File: config.mk
export PLATFORM = ihp-sg13g2
export DESIGN_NAME = pipeline_exec_ctrl
export DESIGN_NICKNAME = d
export VERILOG_FILES = /design/src/rtl/pipeline_exec_ctrl.sv
export SDC_FILE = /design/constraint.sdc
export NUM_CORES = 1
export LEC_CHECK = 0
export ABC_AREA = 1
export CORE_UTILIZATION = 25
export CTS_CLUSTER_DIAMETER = 150
export DETAILED_ROUTE_END_ITERATION = 6
export DONT_BUFFER_PORTS = 1
export PLACE_DENSITY = 0.39
export SYNTH_ARGS = -nofsm -noshare
export SYNTH_HDL_FRONTEND = slang
export SYNTH_SLANG_ARGS = --single-unit
File: constraint.sdc
create_clock -name clock_i -period 2.3 [get_ports clock_i]
set_input_delay 0 -clock clock_i [delete_from_list [all_inputs] [get_ports clock_i]]
set_output_delay 0 -clock clock_i [all_outputs]
set_load 0.01 [all_outputs]
File: src/rtl/pipeline_exec_ctrl.sv
// Execution controller for a simple in-order pipeline: run/step/abort command handling,
// halt-triggered drain of older instructions, and a saturating count of executed cycles.
module pipeline_exec_ctrl #(
   parameter int unsigned NB_CYCLE_CNT = 32,
   parameter int unsigned DRAIN_DEPTH  = 4
) (
   input  logic                    clock_i,
   input  logic                    reset_i,
   input  logic                    cmd_valid_i,
   input  logic [1:0]              cmd_i,
   output logic                    cmd_ready_o,
   input  logic                    halt_decoded_i,
   output logic                    pipe_enable_o,
   output logic                    fetch_hold_o,
   output logic                    done_o,
   output logic [2:0]              state_o,
   output logic [NB_CYCLE_CNT-1:0] cycle_count_o
);

   typedef enum logic [2:0] {
      StIdle  = 3'd0,
      StRun   = 3'd1,
      StStep  = 3'd2,
      StDrain = 3'd3,
      StDone  = 3'd4
   } state_e;

   localparam logic [1:0] CmdRun   = 2'b01;
   localparam logic [1:0] CmdStep  = 2'b10;
   localparam logic [1:0] CmdAbort = 2'b11;

   // Counter counts down to zero, so loading DEPTH-1 yields exactly DEPTH drain cycles.
   localparam logic [3:0] DrainLoad = 4'(DRAIN_DEPTH - 1);

   state_e                  state_q, state_d;
   logic [3:0]              drain_q, drain_d;
   logic [NB_CYCLE_CNT-1:0] cnt_q, cnt_d;

   logic cmd_acc;
   logic run_acc;
   logic step_acc;
   logic abort_acc;

   assign cmd_acc   = cmd_valid_i & cmd_ready_o;
   assign run_acc   = cmd_acc & (cmd_i == CmdRun);
   assign step_acc  = cmd_acc & (cmd_i == CmdStep);
   assign abort_acc = cmd_acc & (cmd_i == CmdAbort);

   always_ff @(posedge clock_i) begin
      if (reset_i) begin
         state_q <= StIdle;
         drain_q <= '0;
         cnt_q   <= '0;
      end else begin
         state_q <= state_d;
         drain_q <= drain_d;
         cnt_q   <= cnt_d;
      end
   end

   always_comb begin
      state_d = state_q;
      drain_d = drain_q;
      cnt_d   = cnt_q;

      if (abort_acc) begin
         cnt_d = '0;
      end else if (pipe_enable_o && !(&cnt_q)) begin
         cnt_d = cnt_q + NB_CYCLE_CNT'(1);
      end

      unique case (state_q)
         StIdle: begin
            if (run_acc) begin
               state_d = StRun;
            end else if (step_acc) begin
               state_d = StStep;
            end
         end
         StRun: begin
            // Abort wins over a halt decoded in the same cycle.
            if (abort_acc) begin
               state_d = StIdle;
            end else if (halt_decoded_i) begin
               state_d = StDrain;
               drain_d = DrainLoad;
            end
         end
         StStep: begin
            if (halt_decoded_i) begin
               state_d = StDrain;
               drain_d = DrainLoad;
            end else begin
               state_d = StIdle;
            end
         end
         StDrain: begin
            if (abort_acc) begin
               state_d = StIdle;
               drain_d = '0;
            end else if (drain_q == '0) begin
               state_d = StDone;
            end else begin
               drain_d = drain_q - 4'd1;
            end
         end
         StDone: begin
            if (abort_acc) begin
               state_d = StIdle;
            end
         end
         default: begin
            state_d = StIdle;
            drain_d = '0;
         end
      endcase
   end

   always_comb begin
      pipe_enable_o = 1'b0;
      fetch_hold_o  = 1'b0;
      done_o        = 1'b0;
      cmd_ready_o   = 1'b1;
      unique case (state_q)
         StIdle:  ;
         StRun:   pipe_enable_o = 1'b1;
         StStep: begin
            pipe_enable_o = 1'b1;
            cmd_ready_o   = 1'b0;
         end
         StDrain: begin
            pipe_enable_o = 1'b1;
            fetch_hold_o  = 1'b1;
         end
         StDone:  done_o = 1'b1;
         default: ;
      endcase
   end

   assign state_o       = state_q;
   assign cycle_count_o = cnt_q;

endmodule

==> results.py, run 1 <==
metrics = {
    "outcome": {
        "run_status": "completed",
    },
    "timing": {
        "setup_viol": 0,
        "hold_violations": 0,
        "drv_slew": 0,
        "finalClockSkew_ns": 0.00628,
        "holdWs_ns": 0.0113,
        "timing.final.crit_share_pct": 93.4,
        "fmax_mhz": 465,
        "max_slew_margin_pct": 89.4,
        "fanout_violations": 0,
        "final.min_clock_period_ns": 2.15,
        "tns_ns": 0,
        "tightest_slew_ns": 0.267,
        "rsz0062_at_grt": "true",
        "postLayoutSetupSlackWorst_ns": 0.152,
    },
    "power": {
        "irDropWorstVdd_v": 0.00228,
        "pwr-share-comb_pct": 28.1,
        "power_mw": 1.88,
        "switching_share_pct": 29.7,
        "pwr-share-clk_pct": 16.3,
        "p_leak_nw": 736,
        "cellPowerDensity_mw_per_mm2": 373,
        "p_seq_share_pct": 55.6,
        "netSwitchingPower_uw": 559,
        "p_int_mw": 1.32,
    },
    "final_layout": {
        "design_area_mm2": 0.00505,
        "stdcell_count": 389,
        "layout_commonest_cell": "nand2_1",
        "nNetsFinal": 396,
        "area_growth_pct": 17.2,
        "drive_above_1_share_pct": 14.1,
        "final_cell_mix": "nand2_1 (48), inv_1 (41), dfrbpq_1 (39), tiehi (39), nor2_1 (32)",
        "diodes": 0,
        "finish.utilization_pct": 30.1,
    },
    "placement": {
        "dp_worst_setup_slack_ns": 0.0475,
        "dp_hpwl_mm": 7.00,
        "portBuffers": 0,
        "dp_cells": 369,
        "gp_congestion": 0.512,
        "postPlaceCellArea_mm2": 0.00472,
    },
    "die": {
        "design.core.area_mm2": 0.0168,
        "rows": 34,
        "fp.dieH_um": 166,
        "pin_count": 45,
        "initial_core_util_pct": 25.7,
        "tapCellCount": 0,
        "die_area_mm2": 0.0276,
        "die_w_um": 166,
    },
    "route": {
        "vias_per_cell": 5.22,
        "ant_nets": 0,
        "drc": 0,
        "route.metal3.wl_mm": 4.27,
        "routedWlPerCell_um": 22.4,
        "metal2_length_mm": 4.42,
        "drt-total-wl_mm": 8.73,
        "wl_metal4_um": 47,
        "first_pass_iters": 4,
        "vias": 2032,
        "first_iter_violations": 89,
    },
    "yosys": {
        "yosys_most_used_dff": "dfrbpq_1",
        "synth_seq_cells": 39,
        "synth_top_area_share_pct": 44.4,
        "ys_top_cells_by_area": "dfrbpq_1 (44%), nand2_1 (8.6%), nand3_1 (5.9%), nor2_1 (5.7%), a21oi_1 (5.7%)",
        "synth-seq-area-share_pct": 44.4,
        "yosys.area.top_type": "dfrbpq_1",
        "syn-mean-instance-area_um2": 13.8,
        "synth.distinct_cells": 26,
        "syn_area_mm2": 0.00431,
        "yosysWarnings": 1,
        "synth_cells": 312,
    },
    "clock_network": {
        "root_buffer": "buf_4",
        "cts.sinks": 39,
        "numCtsBuffers": 9,
        "clock_latency_ns": 0.24,
        "clk_path_buf_depth": 2,
        "worst_setup_hold_path_clk_slew_ns": 0.05,
        "cts.htree.levels": 3,
        "cts_tree": "done",
    },
    "setup_path": {
        "arrival_ns": 2.26,
        "crit_path_max_fanout": 8,
        "critical_path_required_ns": 2.41,
        "startpoint_type": "register",
        "cp-end-kind": "register",
        "critPathKind": "reg -> reg",
    },
    "grt": {
        "grt_overflow": 0,
        "grt_max_degree": 9,
        "grtUsageTotal_pct": 4.54,
        "grt_pass1_wl_mm": 13.9,
        "grt_pass1_vias": 2144,
        "antenna_found_initial": 0,
    },
    "job": {
        "drv_cap": 0,
    },
    "min_path": {
        "min_path_type": "in -> reg",
    },
}
[cell usage after synthesis (2+ instances only)]
cell,instances
a21oi_1,27
a21oi_2,10
and2_1,3
and3_1,2
buf_1,4
buf_4,3
dfrbpq_1,39
inv_1,42
nand2_1,51
nand2_2,11
nand2b_1,3
nand3_1,28
nand4_1,6
nor2_1,34
nor2b_1,7
nor3_1,7
nor3_2,5
o21ai_1,12
xnor2_1,9
xor2_1,3
[kinds of logic (layout without fill, tap and decap cells)]
group | Yosys count | in the layout | share of synthesized area (%)
simple gates | 159 | 159 | 31.8
other cells | 1 | 39 | 0.168
xor+xnor | 12 | 12 | 4.04
compound gates | 50 | 50 | 11.9
buf+inv | 51 | 90 | 7.75
flops | 39 | 39 | 44.4
[area by class of cell]
type	count	area, µm²
Clock buffer	9	131
Clock inverter	1	5.44
Fill cell	1177	11700
Inverter	42	232
Multi-Input combinational cell	221	2100
Sequential cell	39	1910
Tie cell	39	283
Timing Repair Buffer	38	383
[routing by layer]
metal | part of all wire [%] | GRT usage (%) | up-vias
Metal4 | 0.54 | 0 | 0
Metal2 | 51 | 10.2 | 865
Metal3 | 49 | 8.16 | 11
Metal1 | - | - | 1156
Metal5 | 0 | 0 | -
[power by group through the flow]
stage,combinational [mW],clock [mW],sequential [mW]
final,0.528,0.307,1.05
after floorplan,0.363,0,1.05
after global routing,0.612,0.354,1.05
after CTS,0.491,0.327,1.05
after global placement,0.484,0,1.06
after detailed placement,0.486,0,1.06
[state kept, by name, indices dropped and copies added, names as in the netlist]
name           count
state_o            3
cycle_count_o     32
drain_q            4
[timing repair]
item                                    in CTS  in global routing
endpoints found under the setup margin       0                 27
hold buffers                                 2                  0
setup buffers                                0                  8
resized for setup                            0                 20
endpoints found under the hold margin        8                  0
[critical path: stages, from the launching register on]
cell and delay [ns]:
dfrbpq_1 0.19, nand2_2 0.07, nor3_2 0.08, nand4_1 0.17
nor3_2 0.12, nand4_1 0.16, nor3_2 0.13, nand4_1 0.19
nor3_2 0.10, nand4_1 0.13, nor3_2 0.11, nand4_1 0.14
buf_4 0.14, buf_8 0.09, buf_4 0.09, nand3_1 0.05
a21oi_2 0.06
[final timing paths]
kind	from	end	slack [ns]	cells after the start
max	cycle_count_o[1]$_SDFFE_PP0P_	cycle_count_o[8]$_SDFFE_PP0P_	0.15	16
min	halt_decoded_i	drain_q[3]$_SDFFE_PP0P_	0.01	4
max reg2reg	cycle_count_o[1]$_SDFFE_PP0P_	cycle_count_o[8]$_SDFFE_PP0P_	0.15	16
min reg2reg	drain_q[3]$_SDFFE_PP0P_	drain_q[3]$_SDFFE_PP0P_	0.29	1
(Power assumes the default switching activity.)
==> run 2: changes to the inputs <==
--- a/config.mk
+++ b/config.mk
@@ -10,7 +10,7 @@
 export CTS_CLUSTER_DIAMETER = 150
 export DETAILED_ROUTE_END_ITERATION = 6
 export DONT_BUFFER_PORTS = 1
-export PLACE_DENSITY = 0.39
+export PLACE_DENSITY = 0.38
 export SYNTH_ARGS = -nofsm -noshare
 export SYNTH_HDL_FRONTEND = slang
 export SYNTH_SLANG_ARGS = --single-unit
==> constraint.sdc (replaced) <==
create_clock -name clock_i -period 2.6 [get_ports clock_i]
set_input_delay 0 -clock clock_i [delete_from_list [all_inputs] [get_ports clock_i]]
set_output_delay 0 -clock clock_i [all_outputs]
set_load 0.01 [all_outputs]
==> run 2 against run 1 <==
Net effect: first-iteration DRC count fell by 16%; cell area rose by 0.25%; critical path type unchanged; total power fell by 13%; fmax fell by 16%; largest cell class unchanged; utilization rose by 0.076 points; hold slack improved by 0.014 ns; combinational power fell by 16%; cell count rose by 4.1%; largest power group unchanged; sequential cell count did not move; critical path depth rose by 14; via count rose by 4.6%.
==> results.py, run 2 (synthesis results as in run 1) <==
metrics = {
    "outcome": {
        "run_status": "completed",
    },
    "route": {
        "vias": 2125,
        "first_iter_violations": 75,
        "route.metal3.wl_mm": 4.21,
        "drc": 0,
        "routedWlPerCell_um": 22.0,
        "vias_per_cell": 5.25,
        "wl_metal4_um": 97,
        "drt-total-wl_mm": 8.90,
        "metal2_length_mm": 4.59,
        "ant_nets": 0,
        "first_pass_iters": 4,
    },
    "clock_network": {
        "root_buffer": "buf_4",
        "cts_tree": "done",
        "numCtsBuffers": 9,
        "cts.htree.levels": 3,
        "clk_path_buf_depth": 2,
        "clock_latency_ns": 0.23,
        "worst_setup_hold_path_clk_slew_ns": 0.04,
        "cts.sinks": 39,
    },
    "placement": {
        "gp_congestion": 0.499,
        "portBuffers": 0,
        "dp_hpwl_mm": 6.89,
        "postPlaceCellArea_mm2": 0.00466,
        "dp_worst_setup_slack_ns": 0.105,
    },
    "final_layout": {
        "area_growth_pct": 17.5,
        "nNetsFinal": 412,
        "final_cell_mix": "nand2_1 (51), inv_1 (43), buf_1 (43)",
        "largest_reg_flops": 32,
        "layout_commonest_cell": "nand2_1",
        "drive_above_1_share_pct": 11.1,
        "design_area_mm2": 0.00506,
        "diodes": 0,
    },
    "power": {
        "power_mw": 1.64,
        "p_seq_share_pct": 56.3,
        "pwr-share-clk_pct": 16.4,
        "p_int_mw": 1.15,
        "cellPowerDensity_mw_per_mm2": 324,
        "switching_share_pct": 29.6,
        "netSwitchingPower_uw": 486,
        "irDropWorstVdd_v": 0.00220,
        "p_leak_nw": 738,
        "pwr-share-comb_pct": 27.2,
    },
    "grt": {
        "grt_overflow": 0,
        "grt_pass1_wl_mm": 13.4,
        "grtUsageTotal_pct": 4.35,
        "antenna_found_initial": 0,
        "grt_max_degree": 9,
        "grt_pass1_vias": 2080,
    },
    "timing": {
        "tightest_slew_ns": 0.303,
        "drv_slew": 0,
        "holdWs_ns": 0.0253,
        "timing.final.crit_share_pct": 98.1,
        "hold_violations": 0,
        "setup_viol": 0,
        "max_slew_margin_pct": 87.9,
        "final.min_clock_period_ns": 2.55,
        "fmax_mhz": 392,
        "fanout_violations": 0,
        "finalClockSkew_ns": 0.00844,
        "postLayoutSetupSlackWorst_ns": 0.0499,
    },
    "setup_path": {
        "critical_path_required_ns": 2.71,
        "critPathKind": "reg -> reg",
        "crit_path_max_fanout": 4,
        "cp-end-kind": "register",
        "critical-path-max-stage-delay_ns": 0.20,
        "crit_slowest_cell": "dfrbpq_1",
        "critPathLaunch": "cycle_count_o[1]$_SDFFE_PP0P_",
        "crit_top_cell": "buf_1",
        "r2r_slack_ns": 0.05,
        "ff2ff_path_depth": 30,
        "arrival_ns": 2.66,
        "startpoint_type": "register",
        "rr_endpoint": "cycle_count_o[4]$_SDFFE_PP0P_",
        "r2r_start": "cycle_count_o[1]$_SDFFE_PP0P_",
    },
    "die": {
        "tapCellCount": 0,
        "pin_count": 45,
        "design.core.area_mm2": 0.0168,
        "fp.dieH_um": 166,
        "die_area_mm2": 0.0276,
        "rows": 34,
        "die_w_um": 166,
        "initial_core_util_pct": 25.7,
    },
    "min_path": {
        "min_path_type": "in -> reg",
        "min_to": "drain_q[3]$_SDFFE_PP0P_",
        "min_path_cells": 4,
        "holdCritStartpoint": "halt_decoded_i",
    },
    "job": {
        "drv_cap": 0,
    },
}
==> run 2: worst max path at each step <==
stage                                          end  slack, ns  cells after the start
floorplan            cycle_count_o[4]$_SDFFE_PP0P_       0.43                     16
global placement    cycle_count_o[16]$_SDFFE_PP0P_       0.21                     16
finish               cycle_count_o[4]$_SDFFE_PP0P_       0.05                     30
global route         cycle_count_o[4]$_SDFFE_PP0P_      -0.15                     30
detailed placement  cycle_count_o[15]$_SDFFE_PP0P_       0.11                     16
CTS                 cycle_count_o[15]$_SDFFE_PP0P_       0.08                     16
==> run 2: worst max-delay path, delay by kind of cell, from the launching register on <==
| family | cells | cell delay (ns) |
|---|---|---|
| compound gates | 1 | 0.08 |
| xor+xnor | 1 | 0.10 |
| buf+inv | 25 | 1.68 |
| flops | 1 | 0.20 |
| simple gates | 3 | 0.34 |
==> run 2: metrics by stage <==
step / util (%) / setup TNS [ns] / instances
after floorplan: - / 0 / 350
after global placement: 27.8 / 0 / 363
after detailed placement: 27.8 / 0 / 363
after CTS: 28.8 / 0 / 375
after global routing: 30.2 / -0.148 / 405
final: 30.2 / 0 / 405
==> run 2: per-layer routing <==
metal / share of wire, % / track usage, %
Metal2: 52 / 10.0
Metal5: 0 / 0
Metal3: 47 / 7.62
Metal4: 1.1 / 0
==> run 2: power groups by stage <==
stage	clock network (mW)	logic [mW]	registers (mW)
global route	0.314	0.511	0.930
floorplan	0	0.321	0.933
finish	0.270	0.446	0.924
global placement	0	0.446	0.938
detailed placement	0	0.441	0.937
CTS	0.286	0.446	0.926
==> run 2: repair_timing <==
item | in CTS | in global routing
setup buffers | 0 | 30
gates resized for setup | 0 | 5
hold endpoints to repair | 11 | 0
hold buffers | 2 | 0
setup endpoints to repair | 0 | 26
==> run 2: area by class of cell <==
| class | count | area (µm²) |
|---|---|---|
| fill | 1160 | 11700 |
| multi-input combinational | 221 | 2060 |
| sequential | 39 | 1910 |
| timing repair buffer | 54 | 446 |
| tie | 39 | 283 |
| inverter | 42 | 229 |
| clock buffer | 9 | 131 |
| clock inverter | 1 | 5.44 |
==> run 3: changes to the inputs <==
--- a/config.mk
+++ b/config.mk
@@ -5,7 +5,6 @@
 export SDC_FILE = /design/constraint.sdc
 export NUM_CORES = 1
 export LEC_CHECK = 0
-export ABC_AREA = 1
 export CORE_UTILIZATION = 25
 export CTS_CLUSTER_DIAMETER = 150
 export DETAILED_ROUTE_END_ITERATION = 6
==> run 3 against run 2 <==
Net effect: count of clock-buffer cells in the layout did not move; cell area fell by 5.2%; synthesized cell count fell by 6.4%; fmax rose by 45%; utilization fell by 1.7 points; combinational power fell by 63%; largest cell class unchanged; cell count fell by 15%; sequential share of layout area rose by 2.0 points; register-to-register slack improved by 0.79 ns; synthesized area rose by 0.59%; wire length rose by 1.5%.
==> results.py, run 3 <==
metrics = {
    "final_layout": {
        "drive_above_1_share_pct": 3.47,
        "diodes": 0,
        "fillers": 1177,
        "seqCellArea_mm2": 0.00191,
        "nNetsFinal": 353,
        "largest_reg_flops": 32,
        "final_cell_mix": "nor2_1 (40), dfrbpq_1 (39), tiehi (39)",
        "stdcell_count": 346,
        "area_growth_pct": 10.8,
        "multi_input_area_mm2": 0.00220,
        "finish.utilization_pct": 28.5,
        "layout_commonest_cell": "nor2_1",
    },
    "clock_network": {
        "worst_setup_hold_path_clk_slew_ns": 0.04,
        "cts.sinks": 39,
        "hold_buffers": 2,
        "cts_tree": "done",
        "post_cts_resized": 0,
        "clk_path_buf_depth": 2,
        "clock_latency_ns": 0.23,
        "numCtsBuffers": 9,
        "root_buffer": "buf_4",
        "cts.htree.levels": 3,
        "post_cts.repair.setup_buffers": 0,
    },
    "die": {
        "die_w_um": 167,
        "die_area_mm2": 0.0278,
        "pin_count": 45,
        "design.core.area_mm2": 0.0168,
        "fp.dieH_um": 167,
        "tapCellCount": 0,
        "rows": 34,
        "initial_core_util_pct": 25.7,
    },
    "grt": {
        "antenna_found_initial": 0,
        "grt_overflow": 0,
        "grt_max_degree": 9,
        "grt_pass1_wl_mm": 14.5,
        "grtUsageTotal_pct": 4.65,
        "grt_pass1_vias": 2130,
    },
    "placement": {
        "dp_cells": 334,
        "portBuffers": 0,
        "gp_congestion": 0.499,
        "dp_hpwl_mm": 6.98,
    },
    "route": {
        "routedWlPerCell_um": 26.1,
        "drc": 0,
        "vias": 2078,
        "vias_per_cell": 6.01,
        "first_iter_violations": 75,
        "drt-total-wl_mm": 9.04,
        "first_pass_iters": 4,
        "ant_nets": 0,
    },
    "setup_path": {
        "r2r_start": "cycle_count_o[0]$_SDFFE_PP0P_",
        "rr_endpoint": "cycle_count_o[27]$_SDFFE_PP0P_",
        "critical_path_required_ns": 2.71,
        "crit_path_max_fanout": 8,
        "cp-end-kind": "register",
        "startpoint_type": "register",
        "r2r_slack_ns": 0.84,
        "critPathKind": "reg -> reg",
        "ff2ff_path_depth": 5,
        "arrival_ns": 1.88,
    },
    "timing": {
        "drv_slew": 0,
        "fmax_mhz": 567,
        "finalClockSkew_ns": 0.00517,
        "hold_violations": 0,
        "tns_ns": 0,
        "final.min_clock_period_ns": 1.76,
        "fanout_violations": 0,
        "max_slew_margin_pct": 86.3,
        "setup_viol": 0,
        "rsz0062_at_grt": "false",
        "tightest_slew_ns": 0.344,
        "timing.final.crit_share_pct": 67.8,
    },
    "min_path": {
        "min_path_cells": 2,
        "min_path_type": "in -> reg",
        "holdCritStartpoint": "cmd_valid_i",
        "min_to": "state_o[2]$_SDFFE_PP0P_",
    },
    "yosys": {
        "yosys.area.top_type": "dfrbpq_1",
        "synth_cells": 292,
        "syn_area_mm2": 0.00433,
        "yosys_most_used_dff": "dfrbpq_1",
        "syn-mean-instance-area_um2": 14.8,
        "post-synth-top-count-cell": "nor2_1",
        "synth_common_cells": "nor2_1 (40), dfrbpq_1 (39), a21oi_1 (26)",
        "synth.distinct_cells": 30,
        "yosysWarnings": 1,
        "synth_top_area_share_pct": 44.1,
        "synth-seq-area-share_pct": 44.1,
        "synth_seq_cells": 39,
        "ys_top_cells_by_area": "dfrbpq_1 (44%), nor2_1 (6.7%), a21oi_1 (5.4%), mux2_1 (5.4%), o21ai_1 (4.8%)",
    },
    "power": {
        "cellPowerDensity_mw_per_mm2": 270,
        "p_leak_nw": 755,
        "irDropWorstVdd_v": 0.00175,
    },
    "outcome": {
        "run_status": "completed",
    },
    "job": {
        "drv_cap": 0,
    },
}
[run 3: cell count changes in the layout (fill, tap and decap cells not counted), sizes merged, moves of 9 or more]
| cell | previous run | this run |
|---|---|---|
| nand2 | 62 | 11 |
| buf | 61 | 23 |
| inv | 43 | 26 |
| mux2 | 0 | 13 |
| nand3 | 28 | 15 |
| a21oi | 37 | 26 |
| o21ai | 12 | 23 |
| or3 | 0 | 9 |
[run 3: how the worst max path moves through the flow]
| stage | slack (ns) | cells past startpoint | end | start |
|---|---|---|---|---|
| 2_1_floorplan | 1.26 | 5 | cycle_count_o[17]$_SDFFE_PP0P_ | cycle_count_o[21]$_SDFFE_PP0P_ |
| 5_1_grt | 0.69 | 5 | cycle_count_o[27]$_SDFFE_PP0P_ | cycle_count_o[0]$_SDFFE_PP0P_ |
| 6_report | 0.84 | 5 | cycle_count_o[27]$_SDFFE_PP0P_ | cycle_count_o[0]$_SDFFE_PP0P_ |
| 4_1_cts | 0.85 | 5 | cycle_count_o[27]$_SDFFE_PP0P_ | cycle_count_o[0]$_SDFFE_PP0P_ |
| 3_3_place_gp | 0.87 | 5 | cycle_count_o[28]$_SDFFE_PP0P_ | cycle_count_o[0]$_SDFFE_PP0P_ |
| 3_5_place_dp | 0.86 | 5 | cycle_count_o[27]$_SDFFE_PP0P_ | cycle_count_o[0]$_SDFFE_PP0P_ |
[run 3: critical path: stages, from the launching register on]
cell and delay, ns:
dfrbpq_1 0.28, nand4_1 0.29, nor3_2 0.29, nand3_1 0.35
nor4_1 0.23, mux2_1 0.20
[run 3: metal layers]
metal,routed length (µm),track usage [%]
Metal4,32,0
Metal3,4100,7.42
Metal5,0,0
Metal2,4900,11.6
[run 3: cells by family (layout without fill, tap and decap cells)]
logic type,count (synthesis),count (layout),share of synthesized area [%]
other cells,1,39,0.168
simple gates,145,145,32.0
flops,39,39,44.1
xor+xnor,2,2,0.670
mux,13,13,5.44
buf+inv,35,51,4.94
compound gates,57,57,12.6
[run 3: final cells by class]
| type | instances | area share, % |
|---|---|---|
| flip-flops and latches | 39 | 39.8 |
| clock inverters | 1 | 0.113 |
| inverters | 25 | 2.83 |
| multi-input cells | 217 | 45.8 |
| clock buffers | 9 | 2.72 |
| tie cells | 39 | 5.90 |
| repair buffers | 16 | 2.80 |
[run 3: where the power goes]
| group | switching (mW) | internal [mW] | total (mW) |
|---|---|---|---|
| logic | 0.107 | 0.0585 | 0.166 |
| clock network | 0.144 | 0.128 | 0.273 |
| registers | 0.0222 | 0.837 | 0.859 |
| total | 0.274 | 1.02 | 1.30 |
[run 3: metrics by stage]
step | cell area, µm² | setup slack (ns) | power [mW] | hold WS [ns]
floorplan | 4610 | 1.26 | 0.987 | 0.0527
global placement | 4630 | 0.866 | 1.03 | 0.0590
detailed placement | 4630 | 0.857 | 1.04 | 0.0588
CTS | 4800 | 0.850 | 1.32 | 0.0260
global route | 4800 | 0.691 | 1.37 | 0.0194
finish | 4800 | 0.837 | 1.30 | 0.0364
